## config.mk

```make
export PLATFORM = ihp-sg13g2
export DESIGN_NAME = kamikaze_imem_responder_flat
export DESIGN_NICKNAME = d
export VERILOG_FILES = /design/src/rtl/kamikaze_imem_responder_if.sv /design/src/rtl/kamikaze_imem_responder.sv /design/src/flat_wrapper.sv
export SDC_FILE = /design/constraint.sdc
export NUM_CORES = 1
export LEC_CHECK = 0
export ABC_AREA = 1
export BUFFER_PORTS_ARGS = -buffer_cell sg13g2_buf_2
export CORE_UTILIZATION = 50
export CTS_CLUSTER_DIAMETER = 50
export DETAILED_ROUTE_END_ITERATION = 16
export HOLD_SLACK_MARGIN = 0.02
export PLACE_DENSITY = 0.7
export SYNTH_ARGS = -nofsm -noshare
export SYNTH_HDL_FRONTEND = slang
export SYNTH_SLANG_ARGS = --single-unit
```

## constraint.sdc

```tcl
create_clock -name clk_i -period 1.5 [get_ports clk_i]
set_input_delay 0.075 -clock clk_i [delete_from_list [all_inputs] [get_ports clk_i]]
set_output_delay 0.075 -clock clk_i [all_outputs]
set_load 0.005 [all_outputs]
```

## src/rtl/kamikaze_imem_responder_if.sv

```systemverilog
// rtl/kamikaze_imem_responder_if.sv - backing-bus read port for the instruction memory responder
interface kamikaze_imem_responder_if;
    logic        req;
    logic [31:0] addr;
    logic        ack;
    logic        err;
    logic [31:0] rdata;

    modport master (
        output req,
        output addr,
        input  ack,
        input  err,
        input  rdata
    );

    modport slave (
        input  req,
        input  addr,
        output ack,
        output err,
        output rdata
    );
endinterface

```

## src/rtl/kamikaze_imem_responder.sv

```systemverilog
// rtl/kamikaze_imem_responder.sv - one-entry cached instruction fetch responder over a single-outstanding read bus
module kamikaze_imem_responder #(
    parameter int unsigned TIMEOUT  = 16,
    parameter logic [31:0] ERR_WORD = 32'h00000000
) (
    input  logic                             clk_i,
    input  logic                             rst_i,
    input  logic                             fetch_en_i,
    input  logic [31:0]                      pc_mem_i,
    input  logic                             flush_i,
    output logic [31:0]                      ir_o,
    output logic                             memory_ready_o,
    output logic                             err_o,
    kamikaze_imem_responder_if.master        bus
);

    localparam logic [31:0] NOP_WORD = 32'h00000013;
    // Last wait-count value; reaching it without ack/err ends the read as a timeout.
    localparam logic [7:0]  CNT_LAST = 8'(TIMEOUT - 1);

    typedef enum logic [1:0] {
        S_IDLE,
        S_HIT,
        S_REQ,
        S_DRAIN
    } state_t;

    state_t      state_q;
    logic [29:0] addr_q;
    logic [29:0] tag_q;
    logic [31:0] data_q;
    logic        valid_q;
    logic [7:0]  cnt_q;

    logic        hit_w;
    logic        done_w;
    logic        unused_pc_bits;

    // Fetch addresses are word aligned; the byte offset carries no information.
    assign unused_pc_bits = ^pc_mem_i[1:0];

    // Tag lookup against the presented PC, used only when sampling in IDLE.
    assign hit_w  = valid_q && (tag_q == pc_mem_i[31:2]);

    // The read in flight finishes on ack, error, or when the wait budget runs out.
    assign done_w = bus.ack || bus.err || (cnt_q == CNT_LAST);

    // Single FSM: fetch acceptance, bus read sequencing, one-entry cache and registered responses.
    always_ff @(posedge clk_i) begin
        if (rst_i) begin
            state_q        <= S_IDLE;
            addr_q         <= '0;
            tag_q          <= '0;
            data_q         <= '0;
            valid_q        <= 1'b0;
            cnt_q          <= '0;
            bus.req        <= 1'b0;
            bus.addr       <= '0;
            ir_o           <= NOP_WORD;
            memory_ready_o <= 1'b0;
            err_o          <= 1'b0;
        end else begin
            memory_ready_o <= 1'b0;
            err_o          <= 1'b0;
            case (state_q)
                S_IDLE: begin
                    if (fetch_en_i && !flush_i) begin
                        addr_q <= pc_mem_i[31:2];
                        if (hit_w) begin
                            state_q <= S_HIT;
                        end else begin
                            state_q  <= S_REQ;
                            bus.req  <= 1'b1;
                            bus.addr <= {pc_mem_i[31:2], 2'b00};
                            cnt_q    <= '0;
                        end
                    end
                end
                S_HIT: begin
                    state_q <= S_IDLE;
                    if (!flush_i) begin
                        ir_o           <= data_q;
                        memory_ready_o <= 1'b1;
                    end
                end
                S_REQ: begin
                    if (done_w) begin
                        state_q <= S_IDLE;
                        bus.req <= 1'b0;
                        // A flush coinciding with completion discards the word entirely.
                        if (!flush_i) begin
                            memory_ready_o <= 1'b1;
                            if (bus.err || !bus.ack) begin
                                ir_o    <= ERR_WORD;
                                err_o   <= 1'b1;
                                valid_q <= 1'b0;
                            end else begin
                                ir_o    <= bus.rdata;
                                tag_q   <= addr_q;
                                data_q  <= bus.rdata;
                                valid_q <= 1'b1;
                            end
                        end
                    end else begin
                        cnt_q <= cnt_q + 8'd1;
                        if (flush_i) begin
                            state_q <= S_DRAIN;
                        end
                    end
                end
                S_DRAIN: begin
                    // Keep the request up until the bus lets go, then drop the result.
                    if (done_w) begin
                        state_q <= S_IDLE;
                        bus.req <= 1'b0;
                    end else begin
                        cnt_q <= cnt_q + 8'd1;
                    end
                end
                default: begin
                    state_q <= S_IDLE;
                    bus.req <= 1'b0;
                end
            endcase
        end
    end

endmodule

```

## src/flat_wrapper.sv

```systemverilog
// flat-port wrapper written by rule: the top's interface ports become plain ports
module kamikaze_imem_responder_flat 
#(
    parameter int unsigned TIMEOUT  = 16,
    parameter logic [31:0] ERR_WORD = 32'h00000000
)
  (clk_i, rst_i, fetch_en_i, pc_mem_i, flush_i, ir_o, memory_ready_o, err_o, bus_req, bus_addr, bus_ack, bus_err, bus_rdata);
  kamikaze_imem_responder_if bus_i ();
  input  logic clk_i;
  input  logic rst_i;
  input  logic fetch_en_i;
  input  logic [31:0] pc_mem_i;
  input  logic flush_i;
  output logic [31:0] ir_o;
  output logic memory_ready_o;
  output logic err_o;
  output wire logic [$bits(bus_i.req)-1:0] bus_req;
  output wire logic [$bits(bus_i.addr)-1:0] bus_addr;
  input wire logic [$bits(bus_i.ack)-1:0] bus_ack;
  input wire logic [$bits(bus_i.err)-1:0] bus_err;
  input wire logic [$bits(bus_i.rdata)-1:0] bus_rdata;
  assign bus_req = bus_i.req;
  assign bus_addr = bus_i.addr;
  assign bus_i.ack = bus_ack;
  assign bus_i.err = bus_err;
  assign bus_i.rdata = bus_rdata;
  kamikaze_imem_responder #(.TIMEOUT(TIMEOUT), .ERR_WORD(ERR_WORD)) u_core (.clk_i(clk_i), .rst_i(rst_i), .fetch_en_i(fetch_en_i), .pc_mem_i(pc_mem_i), .flush_i(flush_i), .ir_o(ir_o), .memory_ready_o(memory_ready_o), .err_o(err_o), .bus(bus_i));
endmodule
```

# Word level (Yosys, flattened, before mapping)
# Cells that the tools add are included.
dict set report totals {
  ff_bits 168
  inputBits 70
  output_inout_bits 67
  elab_cells 75
}
dict set report classes {
  n_addsub 1
  eq_ne 14
  n_mux 24
  bitwise_logic 5
  n_reduce_logical 20
}
# op count
set ops {}
lappend ops {{$mux W32} 4}
lappend ops {{$pmux W32 S2} 1}
lappend ops {{$eq A30 B30 Y1} 1}
lappend ops {{$mux W8} 3}
lappend ops {{$pmux W8 S2} 1}
lappend ops {{$reduce_and A4 Y1} 4}
lappend ops {{$mux W2} 5}
lappend ops {{$reduce_and A3 Y1} 3}
lappend ops {{$add A8 B1 Y8 const B} 1}
lappend ops {{$eq A8 B4 Y1 const B} 1}
lappend ops {{$ne A2 B1 Y1 const B} 4}
lappend ops {{$ne A2 B2 Y1 const B} 4}
lappend ops {{$pmux W2 S4} 1}
lappend ops {{$mux W1} 7}
lappend ops {{$not A1 Y1} 5}
lappend ops {{$eq A2 B2 Y1 const B} 2}
lappend ops {{$pmux W1 S2} 2}
lappend ops {{$reduce_bool A2 Y1} 2}
lappend ops {{$reduce_or A4 Y1} 1}
lappend ops {{$logic_or A1 B1 Y1} 3}
lappend ops {{$ne A3 B2 Y1 const B} 1}
lappend ops {{$eq A2 B1 Y1 const B} 1}
lappend ops {{$logic_and A1 B1 Y1} 2}
lappend ops {{$logic_not A1 Y1} 2}
lappend ops {{other kinds (3)} 3}

# Depth between registers and ports, before layout
# Gate-level depths: netlist (run 1).
dict set report depth {
  ltp_word 6
  depth_mapped 15
  mapped_depth_nobuf 12
}

# Worst setup path before layout (run 1)
# OpenSTA, ideal clock, no wires.
dict set report synth_path {
  path_kind {register to register}
  startpoint {reg u_core.cnt_q[1]}
  endpoint {reg u_core.ir_o[11]}
  setup_ps 123
  t_arrival_ps 1043
  t_required_ps 1377
  setup_slack_ps 334
  stages_incl_launch_ff 12
  path_buffers 2
  period_less_slack_ps 1166
  cell_sequence {dfrbpq_1 nand3_1 nor2_2 nand3_1 nand3b_1 nand2b_2 nand2_2 buf_8 buf_16 nor2_2 a21oi_2 nor2_2}
}
dict set report synth_via {
  elab_chain_len 4
}
# item line
set synth_lines {}
lappend synth_lines {{start, declared} kamikaze_imem_responder.sv:33} ;# logic [7:0] cnt_q;
lappend synth_lines {{start signal, assigned} kamikaze_imem_responder.sv:105} ;# cnt_q <= cnt_q + 8'd1;
lappend synth_lines {{start signal, assigned} kamikaze_imem_responder.sv:117} ;# cnt_q <= cnt_q + 8'd1;
lappend synth_lines {{$eq A8 B4 Y1} kamikaze_imem_responder.sv:46} ;# assign done_w = bus.ack || bus.err || (cnt_q == CNT_LAST);
lappend synth_lines {{$logic_or A1 B1 Y1} kamikaze_imem_responder.sv:46}
lappend synth_lines {{$ne A2 B1 Y1 (no source line)} --}
lappend synth_lines {{$reduce_and A4 Y1 (no source line)} --}
lappend synth_lines {{end signal, assigned} kamikaze_imem_responder.sv:82} ;# ir_o <= data_q;
lappend synth_lines {{end signal, assigned} kamikaze_imem_responder.sv:98} ;# ir_o <= bus.rdata;
lappend synth_lines {{end, declared} kamikaze_imem_responder.sv:11} ;# output logic [31:0] ir_o,
# Every way passes these cells.
# A chain may end at the register's enable or synchronous reset.

# Worst setup path after layout (run 1)
dict set report layout_path {
  startpoint {reg u_core.cnt_q[1]}
  endpoint {reg u_core.ir_o[12]}
}
# Same word-level chain as after synthesis.

==> impl_metrics.csv, run 1 <==
group,metric,value,unit
global_routing,grt_pass1_wl,48000,um
global_routing,metal4_usage,0.0932,%
worst_setup_path,crit_arrival,1640,ps
die,die_h,207,um
layout,area_growth_syn_to_layout,36.1,%
place,gp_congestion,0.500,
worst_setup_path,critical_path.reg2reg.endpoint,"u_core.ir_o[12]",
hold_path,min_from,"rst_i",
timing,fin_tns_setup,0,ps
global_routing,grt_util_metal3,15.1,%
worst_setup_path,ff2ff_setup_slack,110,ps
timing,finalHoldViolations,0,
timing,period_needed,1390,ps
status,violations,"max-fanout violations",
clock_tree,numCtsBuffers,49,
global_routing,gr-usage-all-layers,9.57,%
worst_setup_path,r2r_start,"u_core.cnt_q[1]",
clock_tree,insertion_delay,380,ps
hold_path,hold_path_class,"input pin to flip-flop",
timing,slew_violations,0,
timing,setup_violations,0,
yosys,yosys.area.top_type,"dfrbpq_1",
yosys,ys_ff_latch,168,
clock_tree,htree_levels,5,
timing,clock.fmax,0.721,GHz
drt,drc,0,
clock_tree,clk_pin_slew,30,ps
timing,fin_skew,10.2,ps
global_routing,antenna_found_initial,0,
layout,nets,1450,
die,core,29200,um2
drt,avgViaCountPerCell,5.10,
power,p_leak,0.701,uW
worst_setup_path,critPathSlowestCell,"dfrbpq_1",
layout,diodes,0,
clock_tree,cts_tree,"done",
worst_setup_path,crit_type,"flip-flop to flip-flop",
worst_setup_path,critical_path.max_fanout,8,
layout,final_layout_size_suffix_gt1_share,22.7,%
power,ir_drop,8.83,mV
yosys,syn_avg_cell_area,16.2,um2
yosys,syn_inst,919,
drt,num_vias,7075,
hold_path,holdPathEnd,"u_core.ir_o[3]",
yosys,yosysUniqueCellTypes,27,
worst_setup_path,cpPeakStageDelay,190,ps
die,taps,0,
worst_setup_path,crit_path_frequent_cell,"nor2_2",
yosys,ys_warn_count,1,
drt,first_pass_iters,4,
timing,holdWs,68.8,ps
die,rows,45,
global_routing,first_global_vias,7477,
yosys,ys_seq_area_share,55.4,%
clock_tree,root_buffer,"buf_8",
drt,post_drt_wl_per_cell,21.8,um
global_routing,overflow,0,
power,powerDensity,577,nW/um2
clock_tree,cts_buffer_depth,3,
layout,mostFrequentLayoutCells,"dfrbpq_1, tiehi, buf_2",
timing,tightestPinTransition,223,ps
die,ios,137,
die,die_w,207,um
clock_tree,cts_sinks,168,
drt,ant_nets,0,
timing,post-route-period-util,92.4,%
place,dp_hpwl,22800,um
hold_path,whs_path_depth,3,
global_routing,busiest_layer,"Metal2",
yosys,synthDominantCellAreaShare,55.4,%
worst_setup_path,cp.required,1750,ps
worst_setup_path,worst_setup_path_end_kind,"flip-flop",
global_routing,grt_max_degree,17,
worst_setup_path,worstSetupStartpointType,"flip-flop",
drt,wl,30200,um
yosys,syn_area,14900,um2
drt,drt_iter0_drc,359,
worst_setup_path,cp_cell_sequence,"nand3_1 -> nor2_2 -> nand3_1 -> nand3b_1 -> nand2b_2 -> nand2_2 -> buf_4 -> buf_8 -> buf_2 -> nor2_2 -> a21oi_2 -> nor2_2",
timing,drv_fanout,1,
yosys,synth_ff_type,"dfrbpq_1",
status,status,"complete, but fails checks",
die,start_util,50.8,%
die,die-area,43000,um2
yosys,netlist_top_cells_area,"dfrbpq_1, a21oi_1, nor2_1",
place,port_buffers,132,
global_routing,grtUsagemetal2,24.0,%
worst_setup_path,r2r_cells,12,
flow_run,max_cap_viol_count,0,
timing,rsz0062_at_grt,"false",
timing,max-slew-margin-rel,91.1,%
-- worst max-delay path, delay by kind of cell (launching register included) --
kind,cells,cell delay (ps)
AND/OR/NAND/NOR,8,730
flip-flops,1,190
buffers and inverters,3,300
AO/OA/AOI/OAI,1,40
-- metrics by stage --
stage	cells	setup slack, ps	total power, uW	util (%)	cell area (um2)
6_report	1386	113	11700	69.2	20200
2_1_floorplan	1087	334	6710	-	16100
3_5_place_dp	1261	103	6950	60.0	17500
5_1_grt	1386	11.3	12000	69.2	20200
3_3_place_gp	1261	134	6930	60.0	17500
4_1_cts	1383	50.9	11700	68.9	20100
-- layer usage --
metal	vias to the layer above	wire length, um	share of wire [%]
Metal3	74	13000	43
Metal5	-	0	0
Metal1	3887	-	-
Metal2	3114	16800	56
Metal4	0	378	1.3
-- flip-flops by register name, summed over array words and instances (netlist names) --
name	flops
u_core.addr_q	30
u_core.bus.addr	30
u_core.bus.req	1
u_core.cnt_q	8
u_core.data_q	32
u_core.err_o	1
u_core.ir_o	32
u_core.memory_ready_o	1
u_core.state_q	2
u_core.tag_q	30
u_core.valid_q	1
-- repair_timing --
item / 4_1_cts / 5_1_grt
endpoints found under the setup margin: 0 / 31
hold buffers: 65 / 0
resized for setup: 0 / 12
setup buffers: 0 / 3
hold endpoints to repair: 124 / 0
-- cell usage after synthesis (all sizes together) (7+ instances only) --
master and instances:
a22oi 34, inv 90, nor2b 8, dfrbpq 168, nand2 88, xnor2 10
a21oi 161, buf 63, nand3 9, nor2 192, nor3 7, o21ai 77
-- worst max-delay path by stage --
stage,startpoint,end,slack (ps),cells after the start
2_1_floorplan,u_core.cnt_q[1],u_core.ir_o[11],330,11
3_3_place_gp,u_core.cnt_q[1],u_core.ir_o[26],130,11
3_5_place_dp,u_core.tag_q[13],u_core.bus.addr[13],100,14
4_1_cts,u_core.tag_q[18],u_core.bus.addr[13],50,14
5_1_grt,u_core.tag_q[11],u_core.bus.addr[21],10,14
6_report,u_core.cnt_q[1],u_core.ir_o[12],110,12
-- kinds of logic after synthesis --
kind of cell / after synthesis / share of synthesized area, %
compound gates: 272 / 18.0
xor+xnor: 13 / 1.27
flops: 168 / 55.4
other cells: 2 / 0.0977
buf+inv: 153 / 7.97
simple gates: 311 / 17.2
-- area by class of cell --
type	count	area, um2
Clock buffer	49	1500
Clock inverter	8	43.5
Fill cell	1407	9010
Inverter	90	494
Multi-Input combinational cell	596	5430
Sequential cell	168	8230
Tie cell	170	1230
Timing Repair Buffer	305	3280
-- report_power, final --
group	switching, uW	internal, uW
Sequential	45.6	6240
Combinational	414	319
Clock	1470	3180
Total	1930	9740
No activity file was read; power rests on OpenSTA's default activity.
==> inputs of run 2 (changes only) <==
Settings changed: ABC_AREA 1 to not set, RECOVER_POWER set to 25.
==> impl_metrics.csv, run 2 <==
group,metric,value,unit
status,status,"complete, but fails checks",
status,violations,"max-fanout violations",
clock_tree,cts_sinks,168,
layout,diodes,0,
yosys,synthDominantCellAreaShare,53.5,%
global_routing,grt_max_degree,17,
power,clkPwrFrac,40.4,%
flow_run,max_cap_viol_count,0,
worst_setup_path,worst_setup_path_end_kind,"flip-flop",
die,rows,46,
yosys,yosysUniqueCellTypes,37,
timing,fin_tns_setup,0,ps
yosys,synth_commonest_cells,"nand2_1, dfrbpq_1, a21oi_1, nor2b_1, buf_1",
power,powerDensity,563,nW/um2
drt,wl,30800,um
clock_tree,htree_levels,5,
layout,ff_latch_area,8230,um2
yosys,syn_inst,902,
power,p_leak,0.754,uW
place,dp_hpwl,23400,um
place,placed_area,17900,um2
timing,drv_fanout,1,
yosys,yosysMostFrequentCell,"nand2_1",
clock_tree,cts.repair.resized,0,
yosys,syn_area,15400,um2
timing,post-route-period-util,92.6,%
power,p_int,9660,uW
die,core,30500,um2
yosys,ys_ff_latch,168,
worst_setup_path,critPathSlowestCell,"nor4_2",
timing,fin_skew,5.14,ps
global_routing,first_global_vias,7547,
hold_path,hold_path_class,"input pin to flip-flop",
die,die_w,210,um
worst_setup_path,worstSetupStartpointType,"flip-flop",
layout,final_common_cell,"nand2_1",
timing,tightestPinTransition,312,ps
drt,post_drt_wl_per_cell,22.6,um
timing,setup_violations,0,
power,p_seq_share,54.0,%
power,comb_power_share,5.7,%
clock_tree,cts_buffer_depth,3,
clock_tree,root_buffer,"buf_8",
die,die_h,210,um
worst_setup_path,crit_type,"flip-flop to flip-flop",
yosys,synth_ff_type,"dfrbpq_1",
worst_setup_path,critical_path.max_fanout,8,
timing,clock.fmax,0.720,GHz
worst_setup_path,crit_arrival,1640,ps
drt,drt_iter0_drc,301,
layout,multi_input_area,6250,um2
layout,fin_area,20400,um2
power,switching_share,15.9,%
drt,avgViaCountPerCell,5.38,
yosys,netlist_top_cells_area,"dfrbpq_1, nand2_1, a21oi_1",
timing,period_needed,1390,ps
clock_tree,clk_pin_slew,30,ps
layout,nFillCells,1505,
global_routing,overflow,0,
layout,utilization,67.0,%
yosys,ys_seq_area_share,53.5,%
timing,max-slew-margin-rel,87.6,%
drt,drc,0,
worst_setup_path,path_delay_family,"simple AND/OR/NAND/NOR gates",
layout,mostFrequentLayoutCells,"nand2_1, dfrbpq_1, tiehi",
drt,ant_nets,0,
layout,top_regs,"u_core.data_q (32), u_core.ir_o (32)",
layout,final_layout_size_suffix_gt1_share,11.4,%
global_routing,gr-usage-all-layers,9.36,%
clock_tree,cts_tree,"done",
clock_tree,numCtsBuffers,49,
yosys,syn_avg_cell_area,17.1,um2
place,port_buffers,132,
layout,nets,1428,
worst_setup_path,cp.required,1750,ps
place,gp_congestion,0.526,
die,die-area,44300,um2
timing,slew_violations,0,
drt,num_vias,7333,
global_routing,grt_pass1_wl,48800,um
clock_tree,insertion_delay,370,ps
timing,finalHoldViolations,0,
power,ir_drop,34.5,mV
die,start_util,50.5,%
layout,area_growth_syn_to_layout,32.6,%
timing,rsz0062_at_grt,"false",
drt,first_pass_iters,5,
power,netSwitchingPower,1830,uW
worst_setup_path,cp_cell_sequence,"xnor2_1 -> nand4_1 -> nor4_2 -> a21oi_2 -> buf_8 -> buf_2 -> mux2_1",
die,taps,0,
worst_setup_path,critPathBufInv,2,
yosys,ys_warn_count,1,
worst_setup_path,cpPeakStageDelay,210,ps
global_routing,antenna_found_initial,0,
yosys,yosys.area.top_type,"dfrbpq_1",
die,ios,137,
## run 2: cell count changes in the layout (fill, tap and decap cells not counted), sizes merged, moves of 6 or more
cell and delta:
nor2 -187, nand2 +104, inv -85, nor2b +85, a21oi -56, nor4 +37, o21ai -37, mux2 +30
nand2b +28, xnor2 +21, nand4 +11, buf +10, and2 +6
## run 2: power groups by stage
| stage | clock (uW) | combinational [uW] | sequential, uW |
|---|---|---|---|
| final | 4640 | 650 | 6200 |
| after global routing | 4890 | 715 | 6210 |
| after CTS | 4700 | 650 | 6200 |
| after detailed placement | 0 | 541 | 6250 |
| after global placement | 0 | 536 | 6250 |
| after floorplan | 0 | 336 | 6250 |
## run 2: per-stage QoR
stage | power (uW) | worst slack [ps] | hold slack [ps] | std cells
2_1_floorplan | 6580 | 377 | 174 | 1070
3_3_place_gp | 6790 | 103 | 253 | 1239
3_5_place_dp | 6790 | 51.7 | 258 | 1240
4_1_cts | 11500 | 29.8 | 75.3 | 1363
5_1_grt | 11800 | 11.2 | 105 | 1364
6_report | 11500 | 112 | 102 | 1364
## run 2: cells by family after synthesis
kind of cell | synth area share, %
and+or+nand+nor | 22.8
AOI/OAI and AO/OA | 11.2
DFF | 53.5
buffers and inverters | 5.87
xor gates and xnor gates | 2.92
muxes | 3.58
other | 0.0943
## run 2: path summary, 6_finish.rpt
path | depth (start not counted) | to | start | slack (ps)
hold reg to reg | 2 | u_core.tag_q[25] | u_core.addr_q[25] | 290
hold / removal | 5 | u_core.cnt_q[3] | bus_ack | 100
setup / recovery | 7 | u_core.bus.addr[22] | u_core.tag_q[26] | 110
setup reg to reg | 7 | u_core.bus.addr[22] | u_core.tag_q[26] | 110
## run 2: worst register-to-register path, stage by stage (launching register included)
cell      delay, ps
dfrbpq_1        180
xnor2_1         170
nand4_1         180
nor4_2          210
a21oi_2         110
buf_8           110
buf_2           140
mux2_1          160
## run 2: timing repair
action,CTS,global route
hold buffers,66,0
endpoints found under the setup margin,0,27
hold endpoints to repair,124,0
setup buffers,0,1
## run 2: cell type report
type                    instances  area share (%)
clock inverters                 8           0.213
repair buffers                316            15.3
multi-input cells             648            30.6
flip-flops and latches        168            40.3
clock buffers                  49            7.37
inverters                       5           0.133
tie cells                     170            6.04
## run 2: per-layer routing
| layer | routed length (um) | global-route usage [%] |
|---|---|---|
| Metal5 | 0 | 0 |
| Metal4 | 798 | 0.110 |
| Metal3 | 13500 | 14.6 |
| Metal2 | 16500 | 23.7 |
